File: config.mk
export PLATFORM = ihp-sg13g2
export DESIGN_NAME = serial_word_rx
export DESIGN_NICKNAME = d
export VERILOG_FILES = /design/src/rtl/serial_word_rx.sv
export SDC_FILE = /design/constraint.sdc
export NUM_CORES = 1
export LEC_CHECK = 0
export BUFFER_PORTS_ARGS = -buffer_cell sg13g2_buf_4
export CELL_PAD_IN_SITES_DETAIL_PLACEMENT = 2
export CELL_PAD_IN_SITES_GLOBAL_PLACEMENT = 2
export CORE_AREA = 25 25 88 91
export DETAILED_ROUTE_END_ITERATION = 10
export DIE_AREA = 0 0 113 116
export PLACE_DENSITY = 0.84
export SLEW_MARGIN = 20
export SYNTH_ARGS = -nofsm -noshare
export SYNTH_HDL_FRONTEND = slang
export SYNTH_SLANG_ARGS = --single-unit
export TNS_END_PERCENT = 30
File: constraint.sdc
create_clock -name clk -period 2.1 [get_ports clk]
set_input_delay 0.105 -clock clk [delete_from_list [all_inputs] [get_ports clk]]
set_output_delay 0.105 -clock clk [all_outputs]
set_load 0.01 [all_outputs]
File: src/rtl/serial_word_rx.sv
// -----------------------------------------------------------------------------
// serial_word_rx
//
// Serial-to-parallel frame receiver. Frame on sin, one bit per bit_en tick:
//   start (0), W data bits LSB-first, even-parity bit, stop (1).
// The received word is committed to a held parallel output together with its
// parity/framing error flags, and handed over via a dvalid/ack handshake.
//
// Ports
//   clk      in   system clock, rising edge
//   CR       in   asynchronous active-low clear
//   bit_en   in   bit-rate strobe; sin is sampled only when bit_en=1
//   sin      in   serial line, idles high
//   ack      in   consumer acknowledge for the held word
//   dout     out  [W-1:0] last committed word, bit 0 = first data bit
//   dvalid   out  dout holds an unacknowledged word
//   perr     out  parity error flag for the word on dout
//   ferr     out  framing error flag (stop bit was 0) for the word on dout
//   overrun  out  sticky: a word was committed over an unacknowledged one
// -----------------------------------------------------------------------------
module serial_word_rx #(
  parameter int W = 4
) (
  input  logic         clk,
  input  logic         CR,
  input  logic         bit_en,
  input  logic         sin,
  input  logic         ack,
  output logic [W-1:0] dout,
  output logic         dvalid,
  output logic         perr,
  output logic         ferr,
  output logic         overrun
);

  localparam int CW = (W > 1) ? $clog2(W) : 1;
  localparam logic [CW-1:0] CNT_LAST = CW'(W - 1);

  typedef enum logic [1:0] {
    IDLE,
    DATA,
    PAR,
    STOP
  } state_t;

  state_t         state_q,   state_d;
  logic [CW-1:0]  cnt_q,     cnt_d;
  logic [W-1:0]   shreg_q,   shreg_d;
  logic           par_bad_q, par_bad_d;
  logic [W-1:0]   dout_q,    dout_d;
  logic           dvalid_q,  dvalid_d;
  logic           perr_q,    perr_d;
  logic           ferr_q,    ferr_d;
  logic           overrun_q, overrun_d;
  logic           commit;

  // Next-state and output-register logic.
  always_comb begin
    // NOTE: every signal gets a hold-value default first so no path through
    // the case/if tree leaves one unassigned, which would infer a latch.
    state_d   = state_q;
    cnt_d     = cnt_q;
    shreg_d   = shreg_q;
    par_bad_d = par_bad_q;
    dout_d    = dout_q;
    dvalid_d  = dvalid_q;
    perr_d    = perr_q;
    ferr_d    = ferr_q;
    overrun_d = overrun_q;
    commit    = 1'b0;

    if (bit_en) begin
      case (state_q)
        IDLE: begin
          if (!sin) begin
            state_d = DATA;
            cnt_d   = '0;
          end
        end
        DATA: begin
          // LSB arrives first, so shift right and insert at the top.
          shreg_d = {sin, shreg_q[W-1:1]};
          cnt_d   = cnt_q + 1'b1;
          if (cnt_q == CNT_LAST) state_d = PAR;
        end
        PAR: begin
          par_bad_d = (^shreg_q) ^ sin;
          state_d   = STOP;
        end
        STOP: begin
          // The stop tick only closes the frame; a start bit is looked for
          // from the next tick onward, even if this stop bit was 0.
          commit  = 1'b1;
          state_d = IDLE;
        end
        default: state_d = IDLE;
      endcase
    end

    // Commit has priority over ack: a new word arriving in the ack cycle
    // stays valid and leaves overrun untouched.
    if (commit) begin
      dout_d   = shreg_q;
      perr_d   = par_bad_q;
      ferr_d   = ~sin;
      dvalid_d = 1'b1;
      if (dvalid_q && !ack) overrun_d = 1'b1;
    end else if (ack && dvalid_q) begin
      dvalid_d  = 1'b0;
      overrun_d = 1'b0;
    end
  end

  // NOTE: state registers use non-blocking assignments so every flop samples
  // the pre-edge values, independent of statement order.
  always_ff @(posedge clk or negedge CR) begin
    if (!CR) begin
      state_q   <= IDLE;
      cnt_q     <= '0;
      // NOTE: the shift register is cleared along with the control state so a
      // partial frame never leaks into a later word.
      shreg_q   <= '0;
      par_bad_q <= 1'b0;
      dout_q    <= '0;
      dvalid_q  <= 1'b0;
      perr_q    <= 1'b0;
      ferr_q    <= 1'b0;
      overrun_q <= 1'b0;
    end else begin
      state_q   <= state_d;
      cnt_q     <= cnt_d;
      shreg_q   <= shreg_d;
      par_bad_q <= par_bad_d;
      dout_q    <= dout_d;
      dvalid_q  <= dvalid_d;
      perr_q    <= perr_d;
      ferr_q    <= ferr_d;
      overrun_q <= overrun_d;
    end
  end

  assign dout    = dout_q;
  assign dvalid  = dvalid_q;
  assign perr    = perr_q;
  assign ferr    = ferr_q;
  assign overrun = overrun_q;

endmodule

File: ihp-sg13g2_excerpts/config.mk
# Some lines of ihp-sg13g2/config.mk
# A value set with ?= is a default, which the design's own settings replace.
export DONT_USE_CELLS += \
sg13g2_lgcp_1 \
sg13g2_sighold \
sg13g2_slgcp_1 \
sg13g2_dfrbp_2
export IO_PLACER_V ?= Metal2
export IO_PLACER_H ?= Metal3
export MIN_ROUTING_LAYER    ?= Metal2
export MAX_ROUTING_LAYER    ?= Metal5
File: ihp-sg13g2_excerpts/tech.lef
# Some lines of ihp-sg13g2/lef/sg13g2_tech.lef
LAYER Metal1
  TYPE ROUTING ;
  DIRECTION HORIZONTAL ;
  PITCH 0.42 ;
  WIDTH 0.16 ;
END Metal1
LAYER Metal2
  TYPE ROUTING ;
  DIRECTION VERTICAL ;
  PITCH 0.48 ;
  WIDTH 0.20 ;
END Metal2
LAYER Metal3
  TYPE ROUTING ;
  DIRECTION HORIZONTAL ;
  PITCH 0.42 ;
  WIDTH 0.20 ;
END Metal3
LAYER Metal4
  TYPE ROUTING ;
  DIRECTION VERTICAL ;
  PITCH 0.48 ;
  WIDTH 0.20 ;
END Metal4
LAYER Metal5
  TYPE ROUTING ;
  DIRECTION HORIZONTAL ;
  PITCH 0.42 ;
  WIDTH 0.20 ;
END Metal5
# Some lines of ihp-sg13g2/lef/sg13g2_stdcell.lef
SITE CoreSite
  CLASS CORE ;
  SIZE 0.48 BY 3.78 ;
END CoreSite
File: ihp-sg13g2_excerpts/setRC.tcl
# Some lines of ihp-sg13g2/setRC.tcl
# Resistance in kohm and capacitance in pF, per um of wire. Final timing uses extracted values instead.
set_layer_rc -layer Metal2 -resistance 2.53519E-03 -capacitance 1.69121E-04
set_layer_rc -layer Metal3 -resistance 1.54329E-03 -capacitance 1.82832E-04
set_layer_rc -layer Metal4 -resistance 6.31424E-04 -capacitance 1.66454E-04
set_layer_rc -layer Metal5 -resistance 6.84051E-04 -capacitance 8.57431E-05
set_wire_rc -signal -resistance 2.07259E-03 -capacitance 1.73072E-04
set_wire_rc -clock -resistance 2.48603E-03 -capacitance 1.44812E-04
File: ihp-sg13g2_excerpts/cells.lib
/* Parts of the Liberty data used for synthesis and timing (excerpt, values as in the source). It
   holds, for a selection of cell families, the type with the most instances after synthesis of run
   1. Some cells of the worst setup path after synthesis of run 1 are included. Some of that path's
   arcs have their delay table, in full. Of an arc's conditions, only those that set its delay on
   the path are kept. The other tables are samples, cut to their first index points. Other cells,
   attributes and tables are omitted. */
/* ihp-sg13g2/lib/sg13g2_stdcell_typ_1p20V_25C.lib */
library (sg13g2_stdcell_typ_1p20V_25C) {
  delay_model : table_lookup;
  capacitive_load_unit (1,pf);
  leakage_power_unit : "1pW";
  time_unit : "1ns";
  voltage_unit : "1V";
  nom_temperature : 25;
  nom_voltage : 1.2;
  operating_conditions (sg13g2_stdcell_typ_1p20V_25C) {
    process : 1;
    temperature : 25;
    voltage : 1.2;
  }
  power_lut_template (POWER_7x7ds1) {
    variable_1 : input_transition_time;
    variable_2 : total_output_net_capacitance;
  }
  lu_table_template (TIMING_DELAY_7x7ds1) {
    variable_1 : input_net_transition;
    variable_2 : total_output_net_capacitance;
  }
  power_lut_template (passive_POWER_7x1ds1) {
    variable_1 : input_transition_time;
  }
  cell (sg13g2_dfrbpq_1) {
    area : 48.9888;
    cell_leakage_power : 510.516;
    pin (Q) {
      direction : "output";
      function : "IQ";
      max_capacitance : 0.3;
      timing () {
        related_pin : "CLK";
        timing_sense : non_unate;
        timing_type : rising_edge;
        cell_rise (TIMING_DELAY_7x7ds1) {
          index_1 ("0.0186, 0.0966, 0.174, 0.3294, 0.6408, 1.263, 2.5074");
          index_2 ("0.001, 0.0234, 0.039, 0.0648, 0.108, 0.18, 0.3");
          values ( \
            "0.156312, 0.221556, 0.264872, 0.336742, 0.456284, 0.655461, 0.98727", \
            "0.193883, 0.259702, 0.303134, 0.374646, 0.494267, 0.693571, 1.02603", \
            "0.219552, 0.28525, 0.328671, 0.400172, 0.519756, 0.718981, 1.05283", \
            "0.258003, 0.323679, 0.367198, 0.438686, 0.558207, 0.75734, 1.0894", \
            "0.313349, 0.378983, 0.422406, 0.494019, 0.613563, 0.812697, 1.14462", \
            "0.389671, 0.455303, 0.498808, 0.570266, 0.689911, 0.889149, 1.22102", \
            "0.492522, 0.55849, 0.601935, 0.673454, 0.793027, 0.992345, 1.32417" \
          );
        }
      }
    }
    pin (CLK) {
      direction : "input";
      capacitance : 0.00276968;
      rise_capacitance : 0.00296935;
      fall_capacitance : 0.00253673;
      internal_power () {
        rise_power (passive_POWER_7x1ds1) {
          index_1 ("0.0186, 0.0966, 0.174");
          values ( \
            "0.0110468, 0.0106605, 0.0106869" \
          );
        }
      }
    }
    pin (D) {
      direction : "input";
      capacitance : 0.00141962;
      rise_capacitance : 0.00140953;
      fall_capacitance : 0.00142972;
    }
    pin (RESET_B) {
      direction : "input";
      capacitance : 0.00508666;
      rise_capacitance : 0.00509659;
      fall_capacitance : 0.00507838;
    }
    ff (IQ,IQN) {
      clear : "RESET_B'";
      clocked_on : "CLK";
      next_state : "D";
    }
  }
  cell (sg13g2_mux2_1) {
    area : 18.144;
    cell_leakage_power : 246.339;
    pin (X) {
      direction : "output";
      function : "(!S*A0)+(S*A1)";
      max_capacitance : 0.3;
      internal_power () {
        related_pin : "S";
        rise_power (POWER_7x7ds1) {
          index_1 ("0.0186, 0.0966, 0.174");
          index_2 ("0.001, 0.0234");
          values ( \
            "0.00907677, 0.00945737", \
            "0.00898543, 0.00934673", \
            "0.00895423, 0.00924473" \
          );
        }
      }
    }
    pin (A0) {
      direction : "input";
      capacitance : 0.00278055;
      rise_capacitance : 0.00282301;
      fall_capacitance : 0.00273808;
    }
    pin (A1) {
      direction : "input";
      capacitance : 0.00288461;
      rise_capacitance : 0.0029269;
      fall_capacitance : 0.00284232;
    }
    pin (S) {
      direction : "input";
      capacitance : 0.00505031;
      rise_capacitance : 0.00509659;
      fall_capacitance : 0.00500403;
    }
  }
  cell (sg13g2_mux2_2) {
    area : 19.9584;
    pin (X) {
      direction : "output";
      function : "(!S*A0)+(S*A1)";
      max_capacitance : 0.6;
      timing () {
        related_pin : "S";
        timing_sense : negative_unate;
        timing_type : combinational;
        when : "(A0 * !A1)";
        cell_fall (TIMING_DELAY_7x7ds1) {
          index_1 ("0.0186, 0.0966, 0.174, 0.3294, 0.6408, 1.263, 2.5074");
          index_2 ("0.001, 0.0468, 0.078, 0.1296, 0.216, 0.36, 0.6");
          values ( \
            "0.15996, 0.238554, 0.27659, 0.335951, 0.43254, 0.592519, 0.858846", \
            "0.193317, 0.272163, 0.310003, 0.369416, 0.466192, 0.626262, 0.892759", \
            "0.214624, 0.293276, 0.331283, 0.390525, 0.48729, 0.647503, 0.913652", \
            "0.245266, 0.323874, 0.36169, 0.42102, 0.517797, 0.677954, 0.944068", \
            "0.28999, 0.36845, 0.406695, 0.465923, 0.56268, 0.722743, 0.98889", \
            "0.352524, 0.431608, 0.469421, 0.528779, 0.62552, 0.785975, 1.05203", \
            "0.437078, 0.517357, 0.555379, 0.61486, 0.71183, 0.872073, 1.13843" \
          );
        }
      }
    }
    pin (A0) {
      direction : "input";
      capacitance : 0.00277208;
      rise_capacitance : 0.00281155;
      fall_capacitance : 0.0027326;
    }
    pin (A1) {
      direction : "input";
      capacitance : 0.00287527;
      rise_capacitance : 0.00291488;
      fall_capacitance : 0.00283566;
    }
    pin (S) {
      direction : "input";
      capacitance : 0.00504218;
      rise_capacitance : 0.0050886;
      fall_capacitance : 0.00499575;
    }
  }
  cell (sg13g2_nand2b_1) {
    area : 9.072;
    cell_leakage_power : 128.618;
    pin (Y) {
      direction : "output";
      function : "!(!A_N*B)";
      max_capacitance : 0.3;
    }
    pin (A_N) {
      direction : "input";
      capacitance : 0.00224218;
      rise_capacitance : 0.0022721;
      fall_capacitance : 0.00221226;
    }
    pin (B) {
      direction : "input";
      capacitance : 0.00302537;
      rise_capacitance : 0.00314371;
      fall_capacitance : 0.00290704;
    }
  }
  cell (sg13g2_nor2_2) {
    area : 10.8864;
    pin (Y) {
      direction : "output";
      function : "!(A+B)";
      max_capacitance : 0.3;
      timing () {
        related_pin : "B";
        timing_sense : negative_unate;
        timing_type : combinational;
        cell_rise (TIMING_DELAY_7x7ds1) {
          index_1 ("0.0186, 0.0966, 0.174, 0.3294, 0.6408, 1.263, 2.5074");
          index_2 ("0.001, 0.0234, 0.039, 0.0648, 0.108, 0.18, 0.3");
          values ( \
            "0.0310609, 0.0993172, 0.144975, 0.219761, 0.344584, 0.552478, 0.899323", \
            "0.0515849, 0.133242, 0.179925, 0.255235, 0.380412, 0.588677, 0.935714", \
            "0.062146, 0.161613, 0.212425, 0.289809, 0.415365, 0.623506, 0.970105", \
            "0.0767924, 0.204997, 0.266687, 0.354271, 0.486423, 0.696637, 1.04305", \
            "0.0960221, 0.26652, 0.346924, 0.456857, 0.612191, 0.839146, 1.19266", \
            "0.121341, 0.34647, 0.454533, 0.599503, 0.797765, 1.07213, 1.46405", \
            "0.153764, 0.45101, 0.594452, 0.790402, 1.05603, 1.41106, 1.90204" \
          );
        }
      }
    }
    pin (A) {
      direction : "input";
      capacitance : 0.00580332;
      rise_capacitance : 0.0057576;
      fall_capacitance : 0.00584904;
    }
    pin (B) {
      direction : "input";
      capacitance : 0.00560432;
      rise_capacitance : 0.00575112;
      fall_capacitance : 0.00545751;
    }
  }
  cell (sg13g2_o21ai_1) {
    area : 9.072;
    cell_leakage_power : 126.64;
    pin (Y) {
      direction : "output";
      function : "!((A1+A2)*B1)";
      max_capacitance : 0.3;
    }
    pin (A1) {
      direction : "input";
      capacitance : 0.00337155;
      rise_capacitance : 0.00346418;
      fall_capacitance : 0.00327892;
    }
    pin (A2) {
      direction : "input";
      capacitance : 0.0033406;
      rise_capacitance : 0.00352754;
      fall_capacitance : 0.00315366;
    }
    pin (B1) {
      direction : "input";
      capacitance : 0.00320963;
      rise_capacitance : 0.00329962;
      fall_capacitance : 0.00311964;
    }
  }
}
# [Word-level counts from Yosys, hierarchy flattened]
# Cells that the tools add are included.
[totals] register_bits=17 in_bits=5 output_inout_bits=8
[op_classes] bitwise=2 n_eq_ne=7 mux=11 reduce_logical=12 n_addsub=1
[ops] op="$pmux 2 s4" n=1
[ops] op="$eq 2x2->1 const B" n=3
[ops] op="$mux 1" n=6
[ops] op="$mux 2" n=3
[ops] op="$reduce_and 2->1" n=3
[ops] op="$reduce_and 3->1" n=2
[ops] op="$ne 2x2->1 const B" n=2
[ops] op="$pmux 2 s2" n=1
[ops] op="$reduce_bool 2->1" n=2
[ops] op="$reduce_xor 4->1" n=1
[ops] op="$add 2x1->2 const B" n=1
[ops] op="$eq 2x1->1 const B" n=1
[ops] op="$logic_and 1x1->1" n=2
[ops] op="$logic_not 2->1" n=1
[ops] op="$ne 2x1->1 const B" n=1
[ops] op="$logic_not 1->1" n=1
[ops] op="$not 1->1" n=1
[ops] op="$xor 1x1->1" n=1

# [Logic depth before layout (Yosys ltp)]
# Gate-level depths: netlist of run 1.
[depth] word_depth=5 mapped_depth=5

# [Worst setup path before layout of run 1]
# No wires, ideal clock.
[synth_path] path_kind="register -> register" from="register state_q[0]" to="register shreg_q[0]" stages_incl_launch_ff=4 path_buffers=0 period_less_slack_ps=747 t_required_ps=1977 setup_slack_ps=1353 arrival_time_ps=624 path_cell_list="dfrbpq_1 nand2_1 nor2_2 mux2_2"
[synth_between] elab_chain_cells=2
[synth_rtl] element="start: declaration" line_no="46" rtl="state_t state_q, state_d;"
[synth_rtl] element="start signal: assignment" line_no="130" rtl="state_q <= state_d;"
[synth_rtl] element="$eq 2x1->1" line_no="73" rtl="case (state_q)"
[synth_rtl] element="$reduce_and 2->1 (no line)"
[synth_rtl] element="end signal: assignment" line_no="132" rtl="shreg_q <= shreg_d;"
[synth_rtl] element="end: declaration" line_no="48" rtl="logic [W-1:0] shreg_q, shreg_d;"
# No other way between the ends.
# A chain may end at the register's enable or synchronous reset.

# [Worst setup path in the final report of run 1]
[layout_path] from="register state_q[1]" to="register overrun_q (netlist: overrun)"
[layout_between] elab_chain_cells=5
[layout_rtl] element="$eq 2x2->1 *" line_no="73"
[layout_rtl] element="$mux 1 *" line_no="73"
[layout_rtl] element="$mux 1 *" line_no="72" rtl="if (bit_en) begin"
[layout_rtl] element="$ne 2x1->1 (no line) / $reduce_bool 2->1 (equally long branches)"
[layout_rtl] element="$reduce_and 2->1 (no line)"
[layout_rtl] element="end signal: assignment" line_no="138" rtl="overrun_q <= overrun_d;"
[layout_rtl] element="end: declaration" line_no="54" rtl="logic overrun_q, overrun_d;"
# Mark *: on every way between the ends. The rest lies on a longest branch, timed or not.

# [Cells and area after synthesis of run 1, for the excerpt's cell types]
[synth_cells_by_type] lib_cell="dfrbpq_1" n=17 area_um2=832.8
[synth_cells_by_type] lib_cell="mux2_1" n=9 area_um2=163.3
[synth_cells_by_type] lib_cell="o21ai_1" n=9 area_um2=81.6
[synth_cells_by_type] lib_cell="nand2b_1" n=5 area_um2=45.4
[synth_cells_by_type] lib_cell="mux2_2" n=1 area_um2=20.0
[synth_cells_by_type] lib_cell="nor2_2" n=1 area_um2=10.9
[synth_cells_by_type] lib_cell="other types (11)" n=21 area_um2=201.4
[synth_cells_by_type] lib_cell="all cells" n=63 area_um2=1355.3

# [Worst setup path after synthesis of run 1, arc by arc]
# No wires, ideal clock.
[synth_path_start] path_kind="register -> register" launch_clock_arrival_ns=0.0000
[synth_arcs] lib_cell="dfrbpq_1" pins="CLK to Q" edges="rise to rise" in_slew_ns=0.0000 fanout=8 load_cap_pF=0.0231 cell_delay_ns=0.2116 t_out_ns=0.2116
[synth_arcs] lib_cell="nand2_1" pins="A to Y" edges="rise to fall" in_slew_ns=0.1020 fanout=2 load_cap_pF=0.0083 cell_delay_ns=0.0912 t_out_ns=0.3028
[synth_arcs] lib_cell="nor2_2" pins="B to Y" edges="fall to rise" in_slew_ns=0.0719 fanout=5 load_cap_pF=0.0232 cell_delay_ns=0.1218 t_out_ns=0.4246
[synth_arcs] lib_cell="mux2_2" pins="S to X" edges="rise to fall" in_slew_ns=0.1171 fanout=1 load_cap_pF=0.0014 cell_delay_ns=0.1997 t_out_ns=0.6243
[synth_capture] arrival_time_ns=0.6243 t_required_ns=1.9770 setup_slack_ns=1.3526

==> reports/results.txt, run 1 <==
status - finished, final reports clean
Die Y - 116 um
row count - 17
library cells used by synthesis - 17
clock latency on the worst-skew pair - 0.19 ns
Root Buffer - buf_2
most frequent cells in the layout - dfrbpq_1, buf_4, o21ai_1, mux2_1, inv_1
Die Area - 13110 sq um
initial core utilization - 0.3380
Global Route Usage Sum - 0.02920
simple-gate share of the synthesized area - 0.08702
Worst Min Path Start - ack
largest family of logic cells by synthesized area - multiplexers
I/O Pins - 13
vias per std cell - 6.106
Seq/Total Area, Yosys - 0.6145
worst-path maximum fanout - 8
hold-fix buffer count after cts - 0
Relative slew margins - 0.9068
core area - 4010 sq um
clock-pin slew on the worst setup and hold paths - 0.06 ns
drt first pass iters - 3
routability cong. - 0.5042
Max Fclk - 1058 MHz
maximum root-to-sink buffer count - 2
post-synthesis xor/xnor area fraction - 0.04284
vias post-DR - 519
synthesized instance count - 63
fin area - 1598 sq um
first-pass GRT wire length - 3916 um
power density over the cells - 729.2 nW/um^2
post-route setup slack - 1.155 ns
DP Area - 1537 sq um
# resized after CTS - 0
post-synthesis mux area share - 0.1352
initial DRC count - 53
multi-input logic area - 479.0 sq um
Die Wd - 113 um
Final setup viols - 0
Tmin final - 0.9452 ns
complex-gate fraction of the synthesized area - 0.08833
fin crit share - 0.4501
share of cells above drive strength 1 - 0.2353
routed length per instance - 28.53 um
CTS sink cnt - 17
R2R Setup Slk - 1.15 ns
Avg Cell Area, Syn - 21.51 sq um
startpoint types - register
CTS Buf Count - 5
Reg2Reg Launch Point - state_q[1]
worst hold path type - in2reg
crit path kind - reg2reg
Hold Vio Cnt, Final - 0
Worst R2R End - overrun
Diodes inserted - 0
Routed Antenna Nets - 0
Peak VDD IR - 0.002270 V
Tapcells - 0
initial antenna violation count - 0
RSZ-0062 raised after global routing - no
Ys Warns - 1
Post-DP HPWL - 1838 um
Worst EP required - 2.17 ns
fin. max-slew vios - 0
Port Buf Inserts - 12
pin count of the biggest net entering global routing - 9
Worst Skew - 0.008430 ns
H-tree depth - 2
Post-Route WL - 2425 um
Worst EP arrival - 1.02 ns
Tightest Pin Transition - 0.2338 ns
Remaining Overflow, GRT - 0
Synth Register Bits - 17
vias in the first global route - 576
Worst Hold Path Cells - 2
crit end category - register
worst slack, placed - 1.167 ns
Final Net Count - 89
DRC viols - 0
most common cell after layout, fill and taps aside - dfrbpq_1
Setup Fix Bufs, Post-CTS - 0
Sum Neg Setup Slack - 0 ns
Synth-to-Final Area Change - 17.94%
sink of the worst hold path - overrun
pins over their fanout limit - 0
fillers - 269
CTS tree - done
LEAKAGE - 155.8 nW
number of max-cap violations - 0
sequential cell area - 832.8 sq um
worst reg2reg path depth - 5
net count after synthesis - 68
Cell Area, Synth - 1355 sq um
[area by class of cell]
type | count | area share
Clock inverter | 3 | 0.01022
Inverter | 5 | 0.01816
Sequential cell | 17 | 0.5210
Multi-Input combinational cell | 40 | 0.2997
Timing Repair Buffer | 15 | 0.1226
Clock buffer | 5 | 0.02838
[flip-flops by register name (all words and copies together), names as in the netlist]
| name | count |
|---|---|
| perr | 1 |
| dout | 4 |
| ferr | 1 |
| shreg_q | 4 |
| par_bad_q | 1 |
| cnt_q | 2 |
| overrun | 1 |
| state_q | 2 |
| dvalid | 1 |
[cell usage after synthesis]
cell,n,area share
mux2_1,9,0.12
a21oi_1,3,0.020
a22oi_1,1,0.0080
nand4_1,1,0.0080
nand3_1,1,0.0067
nor2_2,1,0.0080
inv_2,1,0.0054
nand2_1,4,0.021
dfrbpq_1,17,0.61
inv_1,4,0.016
nand3b_1,1,0.0094
nand2b_1,5,0.033
xnor2_1,3,0.032
buf_4,1,0.011
xor2_1,1,0.011
mux2_2,1,0.015
o21ai_1,9,0.060
[stage by stage]
step / power (mW) / std cells / util / hold slack [ns]
floorplan: 0.9102 / 63 / - / 0.1769
global placement: 1.035 / 77 / 0.3833 / 0.2558
detailed placement: 1.050 / 77 / 0.3833 / 0.2624
CTS: 1.182 / 85 / 0.3986 / 0.04872
global route: 1.241 / 85 / 0.3986 / 0.02940
finish: 1.166 / 85 / 0.3986 / 0.05650
[kinds of logic (layout without fill, tap and decap cells)]
logic type / count (synthesis) / in the layout
compound gates: 13 / 13
xor+xnor: 4 / 4
buf+inv: 6 / 28
flops: 17 / 17
mux: 10 / 10
simple gates: 13 / 13
[routing by layer]
metal / vias up / GRT usage / routed length (um)
Metal3: 2 / 0.04843 / 1108
Metal5: - / 0 / 0
Metal1: 272 / - / -
Metal2: 245 / 0.07032 / 1314
Metal4: 0 / 0 / 2
[report_power, final]
| part | switching (mW) | internal, mW | total (mW) |
|---|---|---|---|
| Sequential | 0.0882 | 0.634 | 0.723 |
| Clock | 0.0788 | 0.0517 | 0.131 |
| Combinational | 0.120 | 0.192 | 0.312 |
[critical path, cell delays in order, from the launching register on]
cell and delay, ns:
dfrbpq_1 0.28, nand3_1 0.15, buf_1 0.20, inv_2 0.06, o21ai_1 0.07, a21oi_1 0.07
[worst max path at each step]
stage               start          to  depth (start not counted)
2_1_floorplan  state_q[0]  shreg_q[0]                          3
3_3_place_gp   state_q[1]     overrun                          5
3_5_place_dp   state_q[1]     overrun                          5
4_1_cts        state_q[1]     overrun                          5
5_1_grt        state_q[1]     overrun                          5
6_report       state_q[1]     overrun                          5
(Power assumes the default switching activity.)
==> run 2, diff against run 1 <==
- clock period: 2.1 -> 0.92 ns (I/O delays scaled with it)
==> run 2 against run 1 <==
Non-clock buffer count up 2; utilization up 0.68 points; final area up 1.7%; register-to-register slack worse by 1.1 ns; hold slack worse by 0.020 ns; clock-buffer cell count unchanged; die area unchanged; critical path depth unchanged; critical endpoint unchanged.
==> reports/results.txt, run 2 (synthesized netlist as in run 1, its figures left out) <==
fillers - 263 (was 269)
routed length per instance - 29.38 um (was 28.53 um)
Remaining Overflow, GRT - 0 (unchanged)
core area - 4010 sq um (unchanged)
first-pass GRT wire length - 4039 um (was 3916 um)
drt first pass iters - 2 (was 3)
Post-Route WL - 2556 um (was 2425 um)
Post-Route Utilization - 0.4054 (was 0.3986)
Worst EP arrival - 0.90 ns (was 1.02 ns)
sw frac - 0.2483 (was 0.2462)
combinational fraction of design power - 0.282 (was 0.268)
Sum Neg Setup Slack - 0 ns (unchanged)
CTS sink cnt - 17 (unchanged)
fin. max-slew vios - 0 (unchanged)
vias per std cell - 5.885 (was 6.106)
Placed Instances - 78 (was 77)
status - finished, final reports clean (unchanged)
Hold Vio Cnt, Final - 0 (unchanged)
Final Net Count - 91 (was 89)
most common cell after layout, fill and taps aside - dfrbpq_1 (unchanged)
clock-pin slew on the worst setup and hold paths - 0.06 ns (about the same)
maximum root-to-sink buffer count - 2 (unchanged)
initial antenna violation count - 0 (unchanged)
Diodes inserted - 0 (unchanged)
Synth-to-Final Area Change - 19.95% (was 17.94%)
crit end category - register (unchanged)
Final setup viols - 0 (unchanged)
vias in the first global route - 576 (unchanged)
fin crit share - 0.8984 (was 0.4501)
Hold WS - 0.03621 ns (was 0.05650 ns)
Port Buf Inserts - 12 (unchanged)
routability cong. - 0.5039 (was 0.5042)
pin count of the biggest net entering global routing - 9 (unchanged)
worst-path maximum fanout - 8 (unchanged)
Die Y - 116 um (unchanged)
Tapcells - 0 (unchanged)
Setup Fix Bufs, Post-CTS - 0 (unchanged)
Internal Pwr Total - 2.020 mW (was 878.4 uW)
Worst Skew - 0.006966 ns (was 0.008430 ns)
H-tree depth - 2 (unchanged)
Root Buffer - buf_2 (unchanged)
pins over their fanout limit - 0 (unchanged)
Routed Antenna Nets - 0 (unchanged)
clock latency on the worst-skew pair - 0.19 ns (about the same)
switching power - 667.3 uW (was 287.0 uW)
row count - 17 (unchanged)
Non-Filler Instances - 87 (was 85)
clock share of power - 0.107 (was 0.112)
CTS tree - done (unchanged)
Tmin final - 0.8266 ns (was 0.9452 ns)
Global Route Usage Sum - 0.02959 (was 0.02920)
Flop pwr share - 0.611 (was 0.620)
DP Area - 1546 sq um (was 1537 sq um)
most frequent cells in the layout - dfrbpq_1, buf_4, o21ai_1, mux2_1, inv_1 (unchanged)
CTS Buf Count - 5 (unchanged)
startpoint types - register (unchanged)
Post-DP HPWL - 1950 um (was 1838 um)
Tightest Pin Transition - 0.2125 ns (was 0.2338 ns)
Die Area - 13110 sq um (unchanged)
Max Fclk - 1210 MHz (was 1058 MHz)
crit path kind - reg2reg (unchanged)
I/O Pins - 13 (unchanged)
Relative slew margins - 0.9153 (was 0.9068)
Worst EP required - 0.99 ns (was 2.17 ns)
initial core utilization - 0.3380 (unchanged)
RSZ-0062 raised after global routing - no (unchanged)
number of max-cap violations - 0 (unchanged)
Die Wd - 113 um (unchanged)
vias post-DR - 512 (was 519)
DRC viols - 0 (unchanged)
power density over the cells - 1653 nW/um^2 (was 729.2 nW/um^2)
fin area - 1626 sq um (was 1598 sq um)
share of cells above drive strength 1 - 0.2529 (was 0.2353)
LEAKAGE - 156.1 nW (was 155.8 nW)
Peak VDD IR - 0.009336 V (was 0.002270 V)
initial DRC count - 15 (was 53)
worst hold path type - in2async (was in2reg)
run 2: cell count changes in the layout (fill, tap and decap cells not counted), sizes merged:
cell,change
dlygate4sd3,+1
buf,+1
run 2: cell type report:
cell class / instances / area, sq um / area share
clock buffer: 5 / 45.36 / 0.02790
clock inverter: 3 / 16.33 / 0.01004
inverter: 5 / 29.03 / 0.01786
multi-input combinational: 40 / 479.0 / 0.2946
sequential: 17 / 834.6 / 0.5134
timing repair buffer: 17 / 221.4 / 0.1362
run 2: worst max-delay path, stage by stage (launching register included):
cell and delay, ns:
dfrbpq_2 0.24, nand3_1 0.12, buf_2 0.16, inv_2 0.05, o21ai_1 0.06, a21oi_1 0.08
run 2: power by group through the flow:
stage	clock network, mW	logic [mW]	registers [mW]
after floorplan	0	0.443	1.63
final	0.289	0.757	1.64
after global placement	0	0.727	1.64
after global routing	0.335	0.835	1.67
after CTS	0.300	0.777	1.64
after detailed placement	0	0.760	1.66
run 2: what timing repair did:
action / in CTS / in global routing
endpoints found under the setup margin: 0 / 3
gates resized for setup: 0 / 1
endpoints found under the hold margin: 1 / 0
hold buffers: 1 / 0
run 2: path summary, 6_finish.rpt:
check	start	endpoint	slack [ns]	cells past startpoint
worst max register to register	state_q[1]	overrun	0.09	5
min in group clk	sin	ferr	0.05	2
worst max-delay path	state_q[1]	overrun	0.09	5
worst min-delay path	CR	cnt_q[1]	0.04	1
worst min register to register	par_bad_q	par_bad_q	0.30	2
max in group asynchronous	CR	dout[1]	0.60	2
run 2: per-layer routing:
metal   vias up  wire length [um]  global-route usage
Metal1      278                 -                   -
Metal2      234              1435             0.07454
Metal3        0              1120             0.04647
Metal4        0                 0                   0
Metal5        -                 0                   0
run 2: through the flow:
stage	setup WS [ns]	power [mW]
after global routing	0.02021	2.844
after CTS	0.03861	2.720
after global placement	0.09482	2.370
final	0.09344	2.688
after floorplan	0.1726	2.078
after detailed placement	0.05560	2.421
